`src/rtl/hazard_scoreboard.sv`:
```
// hazard_scoreboard
//   Hazard unit for an NLANE-wide in-order pipeline (F/D/E/M/W). It does
//   four jobs:
//   - Operand forwarding from M and W into the E stage.
//   - Load-use detection against D-stage sources.
//   - A register busy scoreboard for multi-cycle (long) operations.
//   - An ecall handshake FSM (IDLE/EWAIT) that freezes the front end until
//     the ecall has been serviced.
//   Memory waits (load miss / dirty writeback) freeze every stage.
//
// Configuration
//   HAZARD_WDOG_EN : when defined, a saturating stall watchdog counts
//                    consecutive StallF cycles and raises a sticky wdog_err
//                    once the count reaches WDOG_LIM. When undefined there
//                    is no counter and wdog_err is tied low.
//
// Ports (lane l of an NLANE*5 bus sits at [5l+4:5l])
//   clk, reset_n               clock, synchronous active-low reset
//   Rs1D/Rs2D                  D-stage source registers
//   Rs1E/Rs2E/RdE              E-stage sources and destination
//   Rs1M/Rs2M/RdM              M-stage sources and destination
//   RdW                        W-stage destination
//   enableD/enableE            D / E stage valid
//   PCSrcE                     branch taken in E
//   done_eE                    ecall serviced
//   ResultSrcE0[NLANE]         load in E
//   LongE[NLANE]               multi-cycle op in E
//   RegWriteM/RegWriteW        per-lane write enables
//   EcallM[NLANE]              ecall in M
//   Stall_miss/write_dirty     per-lane memory wait requests
//   lc_valid, lc_rd            long-op completion and its destination
//   StallF..StallW, FlushD/E/M stage stall and flush controls
//   FrowardAE/FrowardBE        per-lane E operand forward select (FW bits)
//   FrowardAM/FrowardWM        per-lane x10 ecall-result forward for M rs1/rs2
//   sb_busy[31:0]              scoreboard busy bits
//   wdog_err                   sticky stall-watchdog error
module hazard_scoreboard #(
  parameter int NLANE    = 2,
  parameter int WDOG_LIM = 1024
) (
  input  logic                                       clk,
  input  logic                                       reset_n,
  input  logic [NLANE*5-1:0]                         Rs1D,
  input  logic [NLANE*5-1:0]                         Rs2D,
  input  logic [NLANE*5-1:0]                         Rs1E,
  input  logic [NLANE*5-1:0]                         Rs2E,
  input  logic [NLANE*5-1:0]                         RdE,
  input  logic [NLANE*5-1:0]                         Rs1M,
  input  logic [NLANE*5-1:0]                         Rs2M,
  input  logic [NLANE*5-1:0]                         RdM,
  input  logic [NLANE*5-1:0]                         RdW,
  input  logic                                       enableD,
  input  logic                                       enableE,
  input  logic                                       PCSrcE,
  input  logic                                       done_eE,
  input  logic [NLANE-1:0]                           ResultSrcE0,
  input  logic [NLANE-1:0]                           LongE,
  input  logic [NLANE-1:0]                           RegWriteM,
  input  logic [NLANE-1:0]                           RegWriteW,
  input  logic [NLANE-1:0]                           EcallM,
  input  logic [NLANE-1:0]                           Stall_miss,
  input  logic [NLANE-1:0]                           write_dirty,
  input  logic                                       lc_valid,
  input  logic [4:0]                                 lc_rd,
  output logic                                       StallF,
  output logic                                       StallD,
  output logic                                       StallE,
  output logic                                       StallM,
  output logic                                       StallW,
  output logic                                       FlushD,
  output logic                                       FlushE,
  output logic                                       FlushM,
  output logic [NLANE*(2+((NLANE>2)?2:1))-1:0]       FrowardAE,
  output logic [NLANE*(2+((NLANE>2)?2:1))-1:0]       FrowardBE,
  output logic [NLANE-1:0]                           FrowardAM,
  output logic [NLANE-1:0]                           FrowardWM,
  output logic [31:0]                                sb_busy,
  output logic                                       wdog_err
);

  // LW = max(1, clog2(NLANE)) for the legal range 2..4.
  localparam int LW = (NLANE > 2) ? 2 : 1;
  localparam int FW = 2 + LW;

  typedef enum logic {IDLE, EWAIT} state_t;

  state_t      state_q;
  logic [31:0] sb_busy_q, sb_busy_d;
  logic        memStall, loadHaz, sbHaz, ecallHit;
  logic        srcD10, srcE10;

  // Forward select for one source. W is scanned first and M second so that
  // a later match overrides an earlier one: M beats W, and within a stage
  // the highest lane index wins. Register 0 never forwards.
  function automatic logic [FW-1:0] fwd_sel(input logic [4:0]         rs,
                                            input logic [NLANE*5-1:0] rdm,
                                            input logic [NLANE-1:0]   wem,
                                            input logic [NLANE*5-1:0] rdw,
                                            input logic [NLANE-1:0]   wew);
    logic [FW-1:0] sel;
    sel = '0;
    if (rs != 5'd0) begin
      for (int w = 0; w < NLANE; w++)
        if (wew[w] && (rdw[w*5 +: 5] == rs)) sel = {2'b01, LW'(w)};
      for (int m = 0; m < NLANE; m++)
        if (wem[m] && (rdm[m*5 +: 5] == rs)) sel = {2'b10, LW'(m)};
    end
    return sel;
  endfunction

  for (genvar l = 0; l < NLANE; l++) begin : g_lane
    assign FrowardAE[l*FW +: FW] = fwd_sel(Rs1E[l*5 +: 5], RdM, RegWriteM, RdW, RegWriteW);
    assign FrowardBE[l*FW +: FW] = fwd_sel(Rs2E[l*5 +: 5], RdM, RegWriteM, RdW, RegWriteW);
    assign FrowardAM[l] = done_eE && (Rs1M[l*5 +: 5] == 5'd10);
    assign FrowardWM[l] = done_eE && (Rs2M[l*5 +: 5] == 5'd10);
  end

  assign memStall = (|Stall_miss) | (|write_dirty);

  // Hazard detection across every D-lane source.
  always_comb begin
    loadHaz = 1'b0;
    sbHaz   = 1'b0;
    srcD10  = 1'b0;
    srcE10  = 1'b0;
    for (int d = 0; d < NLANE; d++) begin
      for (int e = 0; e < NLANE; e++)
        if (ResultSrcE0[e] && (RdE[e*5 +: 5] != 5'd0) &&
            ((RdE[e*5 +: 5] == Rs1D[d*5 +: 5]) || (RdE[e*5 +: 5] == Rs2D[d*5 +: 5])))
          loadHaz = 1'b1;
      if (sb_busy_q[Rs1D[d*5 +: 5]] || sb_busy_q[Rs2D[d*5 +: 5]]) sbHaz = 1'b1;
      if ((Rs1D[d*5 +: 5] == 5'd10) || (Rs2D[d*5 +: 5] == 5'd10)) srcD10 = 1'b1;
      if ((Rs1E[d*5 +: 5] == 5'd10) || (Rs2E[d*5 +: 5] == 5'd10)) srcE10 = 1'b1;
    end
    loadHaz  = loadHaz & enableD;
    sbHaz    = sbHaz & enableD;
    ecallHit = (|EcallM) && ((enableD && srcD10) || (enableE && srcE10));
  end

  // Stall/flush priority: memory wait > taken branch > ecall > data hazard.
  always_comb begin
    StallF = 1'b0;
    StallD = 1'b0;
    StallE = 1'b0;
    FlushD = 1'b0;
    FlushE = 1'b0;
    FlushM = 1'b0;
    if (memStall) begin
      StallF = 1'b1;
      StallD = 1'b1;
      StallE = 1'b1;
    end else if (PCSrcE) begin
      FlushD = 1'b1;
      FlushE = 1'b1;
    end else if ((state_q == EWAIT) || ecallHit) begin
      StallF = 1'b1;
      StallD = 1'b1;
      StallE = 1'b1;
      FlushM = 1'b1;
    end else if (loadHaz || sbHaz) begin
      StallF = 1'b1;
      StallD = 1'b1;
      FlushE = 1'b1;
    end
  end

  assign StallM = memStall;
  assign StallW = memStall;

  // Completion clears first so that a new issue to the same register in the
  // same cycle keeps the bit set. x0 is never tracked.
  always_comb begin
    sb_busy_d = sb_busy_q;
    if (lc_valid) sb_busy_d[lc_rd] = 1'b0;
    if (!StallE && !FlushE)
      for (int e = 0; e < NLANE; e++)
        if (LongE[e]) sb_busy_d[RdE[e*5 +: 5]] = 1'b1;
    sb_busy_d[0] = 1'b0;
  end

  always_ff @(posedge clk) begin
    if (!reset_n) begin
      state_q   <= IDLE;
      sb_busy_q <= '0;
    end else begin
      sb_busy_q <= sb_busy_d;
      case (state_q)
        IDLE:    if (ecallHit && !memStall) state_q <= EWAIT;
        EWAIT:   if (done_eE) state_q <= IDLE;
        default: state_q <= IDLE;
      endcase
    end
  end

  assign sb_busy = sb_busy_q;

`ifdef HAZARD_WDOG_EN
  localparam int CW = $clog2(WDOG_LIM + 1);

  logic [CW-1:0] wdog_cnt_q, wdog_cnt_d;
  logic          wdog_err_q, wdog_err_d;

  // The count saturates at WDOG_LIM; the error bit is sticky until reset.
  always_comb begin
    wdog_cnt_d = wdog_cnt_q;
    if (!StallF)
      wdog_cnt_d = '0;
    else if (wdog_cnt_q != CW'(WDOG_LIM))
      wdog_cnt_d = wdog_cnt_q + CW'(1);
    wdog_err_d = wdog_err_q | (wdog_cnt_d == CW'(WDOG_LIM));
  end

  always_ff @(posedge clk) begin
    if (!reset_n) begin
      wdog_cnt_q <= '0;
      wdog_err_q <= 1'b0;
    end else begin
      wdog_cnt_q <= wdog_cnt_d;
      wdog_err_q <= wdog_err_d;
    end
  end

  assign wdog_err = wdog_err_q;
`else
  assign wdog_err = 1'b0;
`endif

endmodule

```
`config.mk`:
```
export PLATFORM = ihp-sg13g2
export DESIGN_NAME = hazard_scoreboard
export DESIGN_NICKNAME = d
export VERILOG_FILES = /design/src/rtl/hazard_scoreboard.sv
export SDC_FILE = /design/constraint.sdc
export NUM_CORES = 1
export LEC_CHECK = 0
export BUFFER_PORTS_ARGS = -buffer_cell sg13g2_buf_4
export CAP_MARGIN = 20
export CORE_MARGIN = 20
export CORE_UTILIZATION = 30
export CTS_CLUSTER_SIZE = 6
export DETAILED_ROUTE_END_ITERATION = 8
export PLACE_DENSITY_LB_ADDON = 0.08
export REMOVE_ABC_BUFFERS = 1
export SYNTH_ARGS = -nofsm -noshare
export SYNTH_HDL_FRONTEND = slang
export SYNTH_SLANG_ARGS = --single-unit
```
`constraint.sdc`:
```
create_clock -name clk -period 3.3 [get_ports clk]
set_clock_uncertainty 0.2 [all_clocks]
set_input_delay 0.825 -clock clk [delete_from_list [all_inputs] [get_ports clk]]
set_output_delay 0.825 -clock clk [all_outputs]
set_load 0.02 [all_outputs]
```
# Word-level counts from Yosys, hierarchy flattened
# Index checks and enable logic that the tools add are counted.
[totals]
wordCells = 181
register_bits = 33
output_inout_bits = 57
inputBits = 116
[classes]
n_eq_ne = 36
n_reduce_logical = 59
magnitude_cmp = 10
mux = 65
bitwise = 8
[ops]
columns = ["op", "count"]
rows = [
  ["2-to-1 mux 32 bit", 5],
  ["equality test 5 bit", 24],
  ["bitwise OR 32 bit", 2],
  ["equality test 5 x 4 -> 1 bit (second input constant)", 12],
  ["2-to-1 mux 3 bit", 16],
  ["less-than comparator 5 x 6 -> 1 bit (second input constant)", 7],
  ["logical AND 1 bit", 34],
  ["AND 32 bit", 1],
  ["2-to-1 mux 1 bit", 32],
  ["NOT 32 bit", 1],
  ["nonzero test 5 bit", 6],
  ["binary-select mux 1 bit (select 5 bit)", 4],
  ["demux 1 bit (select 5 bit)", 3],
  ["greater-or-equal comparator 5 x 1 -> 1 bit (second input constant)", 3],
  ["logical OR 1 bit", 13],
  ["2-to-1 mux 2 bit", 4],
  ["OR reduction 2 bit", 3],
  ["zero test 1 bit", 3],
  ["AND 1 bit", 2],
  ["case mux 1 bit (2 select lines)", 1],
  ["NOT 1 bit", 1],
  ["bitwise OR 1 bit", 1],
]

# Depth between registers and ports, before layout
# Gate-level depths: netlist (run 1).
[depth]
word_depth = 19
depth_mapped = 11
depth_no_buf = 7

# Least setup slack after synthesis (run 1)
# Ideal clock, no wire load.
[synth_path]
kind = "input -> output"
startpoint = "in Rs1D[2]"
endpoint = "out StallF"
t_arrival_ns = 2.110
cell_stages = 10
path_slack_ns = 0.165
cell_sequence = "buf_4 buf_8 mux4_1 mux2_2 a221oi_1 and3_1 nand4_1 buf_4 a21o_1 buf_1"
[synth_via]
elab_chain_len = 13
elab_cells_between_ends = 30
classes_between = "3 x eq/ne; 14 x mux; 2 x bitwise; 11 x reduce/logical"
[synth_lines]
columns = ["item", "line", "rtl"]
rows = [
  ["from (decl)", "43", "input logic [NLANE*5-1:0] Rs1D,"],
  ["branches (longest 10 deep; another with binary-select mux 1 bit (select 5 bit))", "-", ""],
  ["2-to-1 mux 1 bit (*) (3 in series)", "-", ""],
  ["to (decl)", "65", "output logic StallF,"],
]
# Every way passes the cells marked *. The select of a mux whose other input is x is not followed.

# Final worst setup path (run 1)
[layout_path]
startpoint = "in Rs2D[0]"
endpoint = "out StallF"
[layout_via]
elab_chain_len = 13
elab_cells_between_ends = 30
classes_between = "3 x eq/ne; 14 x mux; 2 x bitwise; 11 x reduce/logical"
[layout_lines]
columns = ["item", "line", "rtl"]
rows = [
  ["from (decl)", "44", "input logic [NLANE*5-1:0] Rs2D,"],
  ["branches (longest 10 deep; another with binary-select mux 1 bit (select 5 bit))", "-", ""],
  ["2-to-1 mux 1 bit (*)", "155", "end else if ((state_q == EWAIT) || ecallHit) begin"],
  ["2-to-1 mux 1 bit (*)", "152", "end else if (PCSrcE) begin"],
  ["2-to-1 mux 1 bit (*)", "148", "if (memStall) begin"],
]
# Marks and branches as above.

==> metrics, run 1 <==
Reg power frac=between 40% and 50%; Logic pwr share=between 30 and 40%; pwr dens=approximately 100 nW/um2; CTS tree=built; HPWL after detailed placement=a little under 30000 um; hold_buf cts=0; Clk network pwr share=25.3%; clock-pin slew on the worst setup and hold paths=0.03 ns; Power Internal=a little over 0.9 mW; drt first pass iters=4; post-layout net count=roughly 1100; slew at the pin closest to its max-slew limit=between 0.5 and 0.6 ns; slowest CP cell=nand4_1; Design Power=between 1 and 1.5 mW; Worst Setup End Kind=output pin; Area contributors post-synth=dfrbpq_1 15%, xor2_1 13%, mux4_1 7.9%; Tcrit/Tclk final=between 90% and 100%; status=completed; worst setup margin=roughly 0.11 ns; std cell rows=between 40 and 50; sw frac=25.9%; total number of vias=about 6200; TritonCTS Buffers=9; Synth top cells by count=96 x xor2_1, 90 x nor2_1, 76 x a21oi_1; Clock Path Buffers=2; initial antenna violation count=0; Hold WC Path Type=register to register; final setup violation count=0; Top delay family on crit path=buffers and inverters; placed insts=975; largest net degree at the start of global routing=9; Net Sw Power=0.324 mW; Max Fclk=0.314 GHz; Buffers on Ports=170; drt via density=approximately 6.3; WHS=around 0.18 ns; leakage=1440 nW; crit path DAT=2.16 ns; root buf cell=buf_8; DRT Wirelength=between 30000 and 40000 um; fraction of layout cells with a size suffix above 1=about 23%; DR iter-0 viols=253; fin cells=about 990; register bit total from synthesis=32; Slew Limit Fails=0; CP Class=input pin to output pin; CP Launch Type=input pin; grt ovf=0; Die Area=roughly 52000 um2; fin area=roughly 13000 um2; worst ir drop on vdd=about 1.4 mV; Max Cap Violations=0; Synth cell types=41; vias in the first global route=6402; ys flop type=dfrbpq_1; worst path required time=between 2 and 2.5 ns; Seq/Total Area, Yosys=roughly 15%; Die Y=approximately 230 um; max-fanout violation count=0; most used standard cell by instance count after synthesis=xor2_1; Core Box Area=about 35000 um2; Layout area overhead=19.0%; CP Max Fanout=8; post-layout min period=~3.2 ns; top cell type's share of synthesized area=14.7%; Placement Setup Slack=about 0.060 ns; GR Util All Layers=8.80%; DR WL/cell=approximately 36 um; Max H-tree Level=3; Post-DRT Antenna Nets=0; Routed Metal4 length=~860 um; largest family of logic cells by synthesized area=simple AND/OR/NAND/NOR gates; Top Ports=~170; mux contribution to synthesized area=between 10% and 20%; worst path cell trace=buf_4 > buf_2 > buf_1 > nand3_1 > nand4_1 > o21ai_1 > and4_1 > nand4_1 > buf_4 > a21o_1 > buf_4; DRC Markers=0; leading area contributor after synthesis=dfrbpq_1; worst skew pair latency=about 0.18 ns; Placed Area=approximately 12000 um2; fin util=~36%; Mapped Area=between 10000 and 15000 um2; Initial Util=between 30% and 40%; # diodes=0; cell mode on critical path=buf_4; first-pass GRT wire length=50700 um; Die W=approximately 230 um; post-synthesis compound-gate area fraction=between 10% and 20%; clock sink total=32; Metal2 Wirelength=between 15000 and 20000 um; WL Metal3=about 17000 um; final hold violation count=0; area share of and/or/nand/nor cells after synthesis=~30%; YS warnings=1; num tapcells=0; Placer Congestion=roughly 0.50; setup TNS=0 ns; CP Buf/Inv Count=5; Max stage delay on crit path=between 0.15 and 0.2 ns; xor/xnor share of the synthesized area=around 16%; Syn Inst Count=between 800 and 900; RSZ-0062 raised after global routing=no; Rel. slew slack=76.7%; Avg Cell Area, Syn=between 10 and 15 um2
[power by group through the flow]
stage               clock [mW]  combinational (mW)  sequential [mW]
detailed placement           0               0.402            0.531
global route             0.343               0.438            0.527
CTS                      0.326               0.404            0.527
floorplan                    0               0.179            0.531
finish                   0.317               0.407            0.527
global placement             0               0.402            0.531
[worst min-delay path, stage by stage, from the launching register on]
cell	delay (ns)
dfrbpq_1	0.19
a21oi_1	0.11
nor2b_1	0.04
[worst paths after layout]
| path | start | endpoint | slack (ns) | cells past startpoint |
|---|---|---|---|---|
| setup / recovery | Rs2D[0] | StallF | 0.11 | 11 |
| hold / removal | state_q$_SDFF_PN0_ | state_q$_SDFF_PN0_ | 0.18 | 2 |
| setup reg to reg | sb_busy[4]$_SDFF_PN0_ | sb_busy[8]$_SDFF_PN0_ | 0.91 | 12 |
| hold reg to reg | state_q$_SDFF_PN0_ | state_q$_SDFF_PN0_ | 0.18 | 2 |
[final cells by class]
class	count	area, um2
clock buffer	9	212
sequential	32	1570
multi-input combinational	665	7650
tie	34	247
inverter	17	94.3
fill	2384	22100
timing repair buffer	228	2940
[flip-flops by register name, indices dropped and copies added (netlist names)]
name / count
sb_busy: 31
state_q: 1
[cell families (layout without fill, tap and decap cells)]
kind of cell    Yosys count  in the layout
compound gates          158            158
xor+xnor                120            120
buf+inv                 125            254
flops                    32             32
mux                      39             39
other cells               2             34
simple gates            348            348
[routing by layer]
metal	part of all wire, %	GRT usage, %
Metal2	49	20.3
Metal3	49	15.3
Metal4	2.4	0.0844
Metal5	0	0
[what timing repair did]
| action | CTS | global route |
|---|---|---|
| setup endpoints to repair | 0 | 3 |
| gates resized for setup | 0 | 0 |
| setup buffers | 0 | 1 |
[cell usage in the layout, fill, tap and decap left out, types with 16 or more instances in the layout]
| cell type | n |
|---|---|
| buf_4 | 174 |
| xor2_1 | 96 |
| nor2_1 | 90 |
| a21oi_1 | 76 |
| buf_1 | 49 |
| nand2_1 | 43 |
| a22oi_1 | 37 |
| o21ai_1 | 35 |
| dfrbpq_1 | 32 |
| tiehi | 32 |
| nor3_1 | 30 |
| nand2_2 | 29 |
| nor2b_1 | 29 |
| nor4_1 | 26 |
| and3_1 | 25 |
| and2_1 | 24 |
| xnor2_1 | 24 |
| mux4_1 | 22 |
| inv_1 | 16 |
(Power assumes the default switching activity.)
==> run 2, diff against run 1 <==
--- a/constraint.sdc
+++ b/constraint.sdc
@@ -4,2 +4,2 @@
 set_output_delay 0.825 -clock clk [all_outputs]
-set_load 0.02 [all_outputs]
+set_load 0.1 [all_outputs]
==> run 2 against run 1 <==
Against the previous run:
- clock power about the same
- largest cell class unchanged
- die area is the same
- largest power group unchanged
- critical path depth shrank 1
- clock-buffer cell count stayed put
- routed wire length is 1.2% lower
- highest routed layer unchanged
==> metrics, run 2 (synthesis results as in run 1) <==
CP Launch Type=input pin (unchanged); Max Cap Violations=0 (unchanged); Net Sw Power=0.352 mW (was 0.324 mW); fraction of layout cells with a size suffix above 1=23.1% (about the same); Max Fclk=0.314 GHz (about the same); post-layout net count=1101 (was 1103); Tcrit/Tclk final=96.6% (about the same); hold path start=state_q$_SDFF_PN0_ (unchanged); Placer Congestion=0.506 (was 0.504); Die Area=52300 um2 (unchanged); crit path DAT=2.16 ns (about the same); CTS tree=built (unchanged); first-pass GRT wire length=50400 um (was 50700 um); DR iter-0 viols=303 (was 253); clock sink total=32 (unchanged); max reg flops=31 (unchanged); std cell rows=49 (unchanged); commonest non-fill, non-tap cell in the layout=buf_4 (unchanged); vias in the first global route=6566 (was 6402); Max H-tree Level=3 (unchanged); grt ovf=0 (unchanged); final setup violation count=0 (unchanged); crit path from=Rs1D[2] (was Rs2D[0]); DR WL/cell=35.5 um (was 35.9 um); Sequential cell area=1570 um2 (unchanged); Die W=229 um (unchanged); slew at the pin closest to its max-slew limit=0.537 ns (was 0.585 ns); worst skew pair latency=0.18 ns (about the same); num tapcells=0 (unchanged); final hold violation count=0 (unchanged); hold_buf cts=0 (unchanged); worst path required time=2.27 ns (about the same); Fill cells=2324 (was 2384); Power Internal=0.928 mW (was 0.925 mW); Placed Area=12500 um2 (unchanged); Top Ports=173 (unchanged); most frequent cells in the layout=170 x buf_4, 96 x xor2_1, 90 x nor2_1 (was 174 x buf_4, 96 x xor2_1, 90 x nor2_1); Reg power frac=41.1% (was 42.1%); Design Power=1.28 mW (was 1.25 mW); drt via density=6.28 (was 6.26); Buffers on Ports=170 (unchanged); sw frac=27.5% (was 25.9%); TritonCTS Buffers=9 (unchanged); Logic pwr share=34.0% (was 32.6%); CP Class=input pin to output pin (unchanged); Hold WC Path Type=register to register (unchanged); pwr dens=101 nW/um2 (was 98.4 nW/um2); Post-DRT Antenna Nets=0 (unchanged); DRC Markers=0 (unchanged); Die Y=229 um (unchanged); Rel. slew slack=78.6% (was 76.7%); root buf cell=buf_8 (unchanged); post-layout min period=3.19 ns (about the same); worst ir drop on vdd=1.65 mV (was 1.35 mV); Clk network pwr share=24.9% (was 25.3%); Clock Path Buffers=2 (unchanged); clock-pin slew on the worst setup and hold paths=0.03 ns (about the same); Layout area overhead=19.3% (was 19.0%); # diodes=0 (unchanged); Worst Setup End Kind=output pin (unchanged); GR Util All Layers=8.73% (was 8.80%); drt first pass iters=4 (unchanged); Slew Limit Fails=0 (unchanged); Initial Util=30.6% (unchanged); RSZ-0062 raised after global routing=no (unchanged); CP Max Fanout=8 (unchanged); fin area=12700 um2 (about the same); leakage=1440 nW (about the same); HPWL after detailed placement=28900 um (was 29100 um); status=completed (unchanged); total number of vias=6174 (was 6171); Core Box Area=34900 um2 (unchanged); DRT Wirelength=34900 um (was 35300 um); footprint of the multi-input gates=7650 um2 (unchanged); max-fanout violation count=0 (unchanged); largest net degree at the start of global routing=9 (unchanged); r2r startpoint=sb_busy[5]$_SDFF_PN0_ (was sb_busy[4]$_SDFF_PN0_); initial antenna violation count=0 (unchanged)
[run 2: changes by cell type in the layout (fill, tap and decap cells not counted)]
| cell | delta |
|---|---|
| buf_1 | -1 |
| buf_2 | -2 |
| buf_4 | -4 |
| buf_8 | +5 |
[run 2: what timing repair did]
action | CTS | global route
setup buffers | 0 | 1
endpoints found under the hold margin | 0 | 0
setup endpoints to repair | 0 | 3
resized for setup | 0 | 5
[run 2: routing by layer]
metal | global-route usage (%) | wire, um
Metal4 | 0.0338 | 675
Metal3 | 15.7 | 17300
Metal2 | 19.5 | 16900
Metal5 | 0 | 0
[run 2: cell type report]
type,count,area share [%]
multi-input combinational,665,60.0
clock buffer,9,1.67
tie,34,1.94
inverter,17,0.740
timing repair buffer,226,23.4
sequential,32,12.3
[run 2: worst max-delay path, cell delays in order]
cell,delay (ns)
buf_4,0.10
buf_4,0.15
mux4_1,0.24
mux2_1,0.12
nand3b_1,0.05
and4_1,0.15
nand4_1,0.12
buf_4,0.12
a21o_1,0.16
buf_8,0.13
[run 2: path summary, 6_finish.rpt]
check                           to  slack, ns  depth (start not counted)
max                         StallD       0.11                         10
min             state_q$_SDFF_PN0_       0.13                          2
max reg2reg  sb_busy[9]$_SDFF_PN0_       1.00                         12
min reg2reg     state_q$_SDFF_PN0_       0.13                          2
[run 2: stage by stage]
stage	hold WS [ns]	setup TNS, ns	cells	utilization, %	worst slack, ns
finish	0.131	0	983	36.6	0.114
global route	0.162	0	983	36.6	0.0233
CTS	0.137	0	982	36.4	0.0319
detailed placement	0.129	0	973	35.8	0.0357
global placement	0.122	0	973	35.8	0.0612
floorplan	0.0917	-2.38	748	-	-0.829
[run 2: power by group through the flow]
| stage | clock network, mW | registers, mW | logic, mW |
|---|---|---|---|
| floorplan | 0 | 0.532 | 0.203 |
| global placement | 0 | 0.531 | 0.431 |
| detailed placement | 0 | 0.531 | 0.430 |
| CTS | 0.326 | 0.527 | 0.431 |
| global route | 0.343 | 0.526 | 0.469 |
| finish | 0.319 | 0.527 | 0.436 |
==> run 3, diff against run 2 <==
Settings changed: ABC_AREA set to 1.
==> run 3 against run 2 <==
Against the previous run:
- global-route usage is 0.16 points higher
- combinational power hardly changed
- clock-buffer cell count stayed put
- critical path depth is 5 higher
- via count is 11% higher
- highest routed layer is now Metal5
==> metrics, run 3 <==
worst skew pair latency=0.17 ns (was 0.18 ns); CP Buf/Inv Count=4 (unchanged); fin area=12600 um2 (was 12700 um2); Max stage delay on crit path=0.15 ns (was 0.24 ns); setup TNS=0 ns (unchanged); register bit total from synthesis=32 (unchanged); Mapped Area=10800 um2 (was 10700 um2); DRT Wirelength=35400 um (was 34900 um); root buf cell=buf_8 (unchanged); Seq/Total Area, Yosys=14.5% (was 14.7%); Worst Setup End Kind=output pin (unchanged); reg2reg path depth=16 (was 12); vias in the first global route=6903 (was 6566); Buffers on Ports=170 (unchanged); Sequential cell area=1570 um2 (unchanged); status=completed (unchanged); # diodes=0 (unchanged); first-pass GRT wire length=52000 um (was 50400 um); HPWL after detailed placement=30800 um (was 28900 um); num tapcells=0 (unchanged); clock sink total=32 (unchanged); Post-DRT Antenna Nets=0 (unchanged); drt first pass iters=4 (unchanged); fin cells=1154 (was 983); sw frac=29.3% (was 27.5%); initial antenna violation count=0 (unchanged); TritonCTS Buffers=9 (unchanged); total number of vias=6858 (was 6174); Layout area overhead=17.0% (was 19.3%); worst path cell trace=buf_4 > buf_2 > nand2_1 > nand3_1 > nand3_1 > nand2_1 > nor2_1 > nand2_1 > nand2_1 > nor2_2 > nand3_1 > nand2_2 > o21ai_1 > buf_2 > buf_8 (was buf_4 > buf_4 > mux4_1 > mux2_1 > nand3b_1 > and4_1 > nand4_1 > buf_4 > a21o_1 > buf_8); Top Ports=173 (unchanged); Placed Area=12400 um2 (was 12500 um2); slew at the pin closest to its max-slew limit=0.536 ns (was 0.537 ns); DR iter-0 viols=249 (was 303); Power Internal=0.900 mW (was 0.928 mW); CTS tree=built (unchanged); Syn Inst Count=961 (was 824); Clk network pwr share=24.6% (was 24.9%); Die W=230 um (was 229 um); Logic pwr share=34.2% (was 34.0%); YS warnings=1 (unchanged); clock-pin slew on the worst setup and hold paths=0.02 ns (was 0.03 ns); Core Box Area=35000 um2 (was 34900 um2); worst ir drop on vdd=1.77 mV (was 1.65 mV); DR WL/cell=30.7 um (was 35.5 um); drt via density=5.94 (was 6.28); footprint of the multi-input gates=6990 um2 (was 7650 um2); commonest non-fill, non-tap cell in the layout=nand2_1 (was buf_4); Net Sw Power=0.373 mW (was 0.352 mW); post-layout min period=3.17 ns (was 3.19 ns); DRC Markers=0 (unchanged); Synth top cells by count=186 x nand2_1, 111 x nand3_1, 96 x o21ai_1 (was 96 x xor2_1, 90 x nor2_1, 76 x a21oi_1); final setup violation count=0 (unchanged); Die Y=230 um (was 229 um); hold_buf cts=0 (unchanged); leading area contributor after synthesis=dfrbpq_1 (unchanged); Die Area=52800 um2 (was 52300 um2); CP Launch Type=input pin (unchanged); leakage=1450 nW (was 1440 nW); placed insts=1144 (was 973); largest net degree at the start of global routing=9 (unchanged); Clock Path Buffers=2 (unchanged); RSZ-0062 raised after global routing=no (unchanged); Synth cell types=36 (was 41); pwr dens=101 nW/um2 (about the same); Fill cells=2445 (was 2324); Reg power frac=41.3% (was 41.1%); post-layout net count=1272 (was 1101); top cell type's share of synthesized area=14.5% (was 14.7%); max-fanout violation count=0 (unchanged); CP Class=input pin to output pin (unchanged); Initial Util=30.8% (was 30.6%); Tcrit/Tclk final=95.9% (was 96.6%); Slew Limit Fails=0 (unchanged); cell mode on critical path=nand2_1 (was buf_4); final hold violation count=0 (unchanged); Area contributors post-synth=dfrbpq_1 15%, nand2_1 13%, nand3_1 9.3% (was dfrbpq_1 15%, xor2_1 13%, mux4_1 7.9%); CP Max Fanout=8 (unchanged); Max Fclk=0.316 GHz (was 0.314 GHz); crit path DAT=2.14 ns (was 2.16 ns); Placer Congestion=0.594 (was 0.506); Hold WC Path Type=register to register (unchanged); ys flop type=dfrbpq_1 (unchanged); GR Util All Layers=8.88% (was 8.73%); slowest CP cell=buf_2 (was mux4_1); std cell rows=49 (unchanged); Top delay family on crit path=simple AND/OR/NAND/NOR gates (was buffers and inverters); Hold Path Depth=2 (unchanged); max reg flops=31 (unchanged); Avg Cell Area, Syn=11.2 um2 (was 13.0 um2); grt ovf=0 (unchanged); Max H-tree Level=3 (unchanged); fraction of layout cells with a size suffix above 1=20.8% (was 23.1%); most used standard cell by instance count after synthesis=nand2_1 (was xor2_1); Rel. slew slack=78.6% (about the same); CP Depth=15 (was 10); most frequent cells in the layout=186 x nand2_1, 167 x buf_4, 111 x nand3_1 (was 170 x buf_4, 96 x xor2_1, 90 x nor2_1); worst path required time=2.27 ns (about the same); Max Cap Violations=0 (unchanged)
==> run 3: cell types whose count changed in the layout (fill, tap and decap cells not counted), sizes merged, moves of 23 or more <==
| cell | delta |
|---|---|
| nand2 | +126 |
| nand3 | +96 |
| inv | +86 |
| xor2 | -74 |
| o21ai | +61 |
| nand4 | +45 |
| xnor2 | +26 |
| a22oi | -24 |
| and3 | -23 |
==> run 3: cell families after synthesis <==
family          count (synthesis)  share of synthesized area [%]
compound gates                191                           16.6
xor+xnor                       72                           9.68
buf+inv                       179                           20.6
flops                          32                           14.5
other cells                     2                          0.134
simple gates                  485                           38.5
==> run 3: worst reg2reg max path: stages, from the launching register on <==
cell and delay (ns):
dfrbpq_1 0.22, inv_1 0.12, nand2_1 0.07, nand3_1 0.04, nand3_1 0.09, nand2_1 0.06, nand2_1 0.05, nand2_1 0.04
nand2_1 0.08, nor2_2 0.06, nand3_1 0.15, nand2_2 0.10, buf_1 0.13, buf_1 0.15, buf_1 0.20, nand4_1 0.18
a21oi_1 0.10
==> run 3: final cells by class <==
| class | count | area share, % |
|---|---|---|
| tie cells | 34 | 1.95 |
| repair buffers | 228 | 23.2 |
| clock buffers | 9 | 1.68 |
| inverters | 103 | 5.39 |
| multi-input cells | 748 | 55.3 |
| flip-flops and latches | 32 | 12.4 |
==> run 3: final timing paths <==
path | start | endpoint | slack [ns]
setup reg to reg | sb_busy[2]$_SDFF_PN0_ | sb_busy[25]$_SDFF_PN0_ | 1.12
setup / recovery | Rs2D[2] | StallD | 0.13
hold reg to reg | sb_busy[13]$_SDFF_PN0_ | sb_busy[13]$_SDFF_PN0_ | 0.13
hold / removal | sb_busy[13]$_SDFF_PN0_ | sb_busy[13]$_SDFF_PN0_ | 0.13
==> run 3: power by group through the flow <==
stage	Clock (mW)	Combinational, mW	Sequential (mW)
floorplan	0	0.214	0.531
global placement	0	0.431	0.531
detailed placement	0	0.430	0.531
CTS	0.317	0.431	0.526
global route	0.338	0.475	0.526
finish	0.313	0.436	0.526
==> run 3: metal layers <==
layer	GRT usage, %	routed length, um	vias up
Metal2	20.2	17100	3149
Metal4	0.167	904	2
Metal3	15.6	17400	127
Metal1	-	-	3580
Metal5	0	12	-
==> run 3: through the flow <==
stage	hold slack [ns]	utilization [%]	setup slack [ns]	power, mW
global route	0.162	36.1	0.00283	1.34
finish	0.132	36.1	0.135	1.28
global placement	0.126	35.3	0.130	0.961
floorplan	0.181	-	-1.28	0.746
CTS	0.141	35.9	0.111	1.27
detailed placement	0.124	35.3	0.117	0.960
==> run 3: what timing repair did <==
| item | in CTS | in global routing |
|---|---|---|
| resized for setup | 0 | 5 |
| hold endpoints to repair | 0 | 0 |
| setup endpoints to repair | 0 | 3 |
| setup buffers | 0 | 1 |
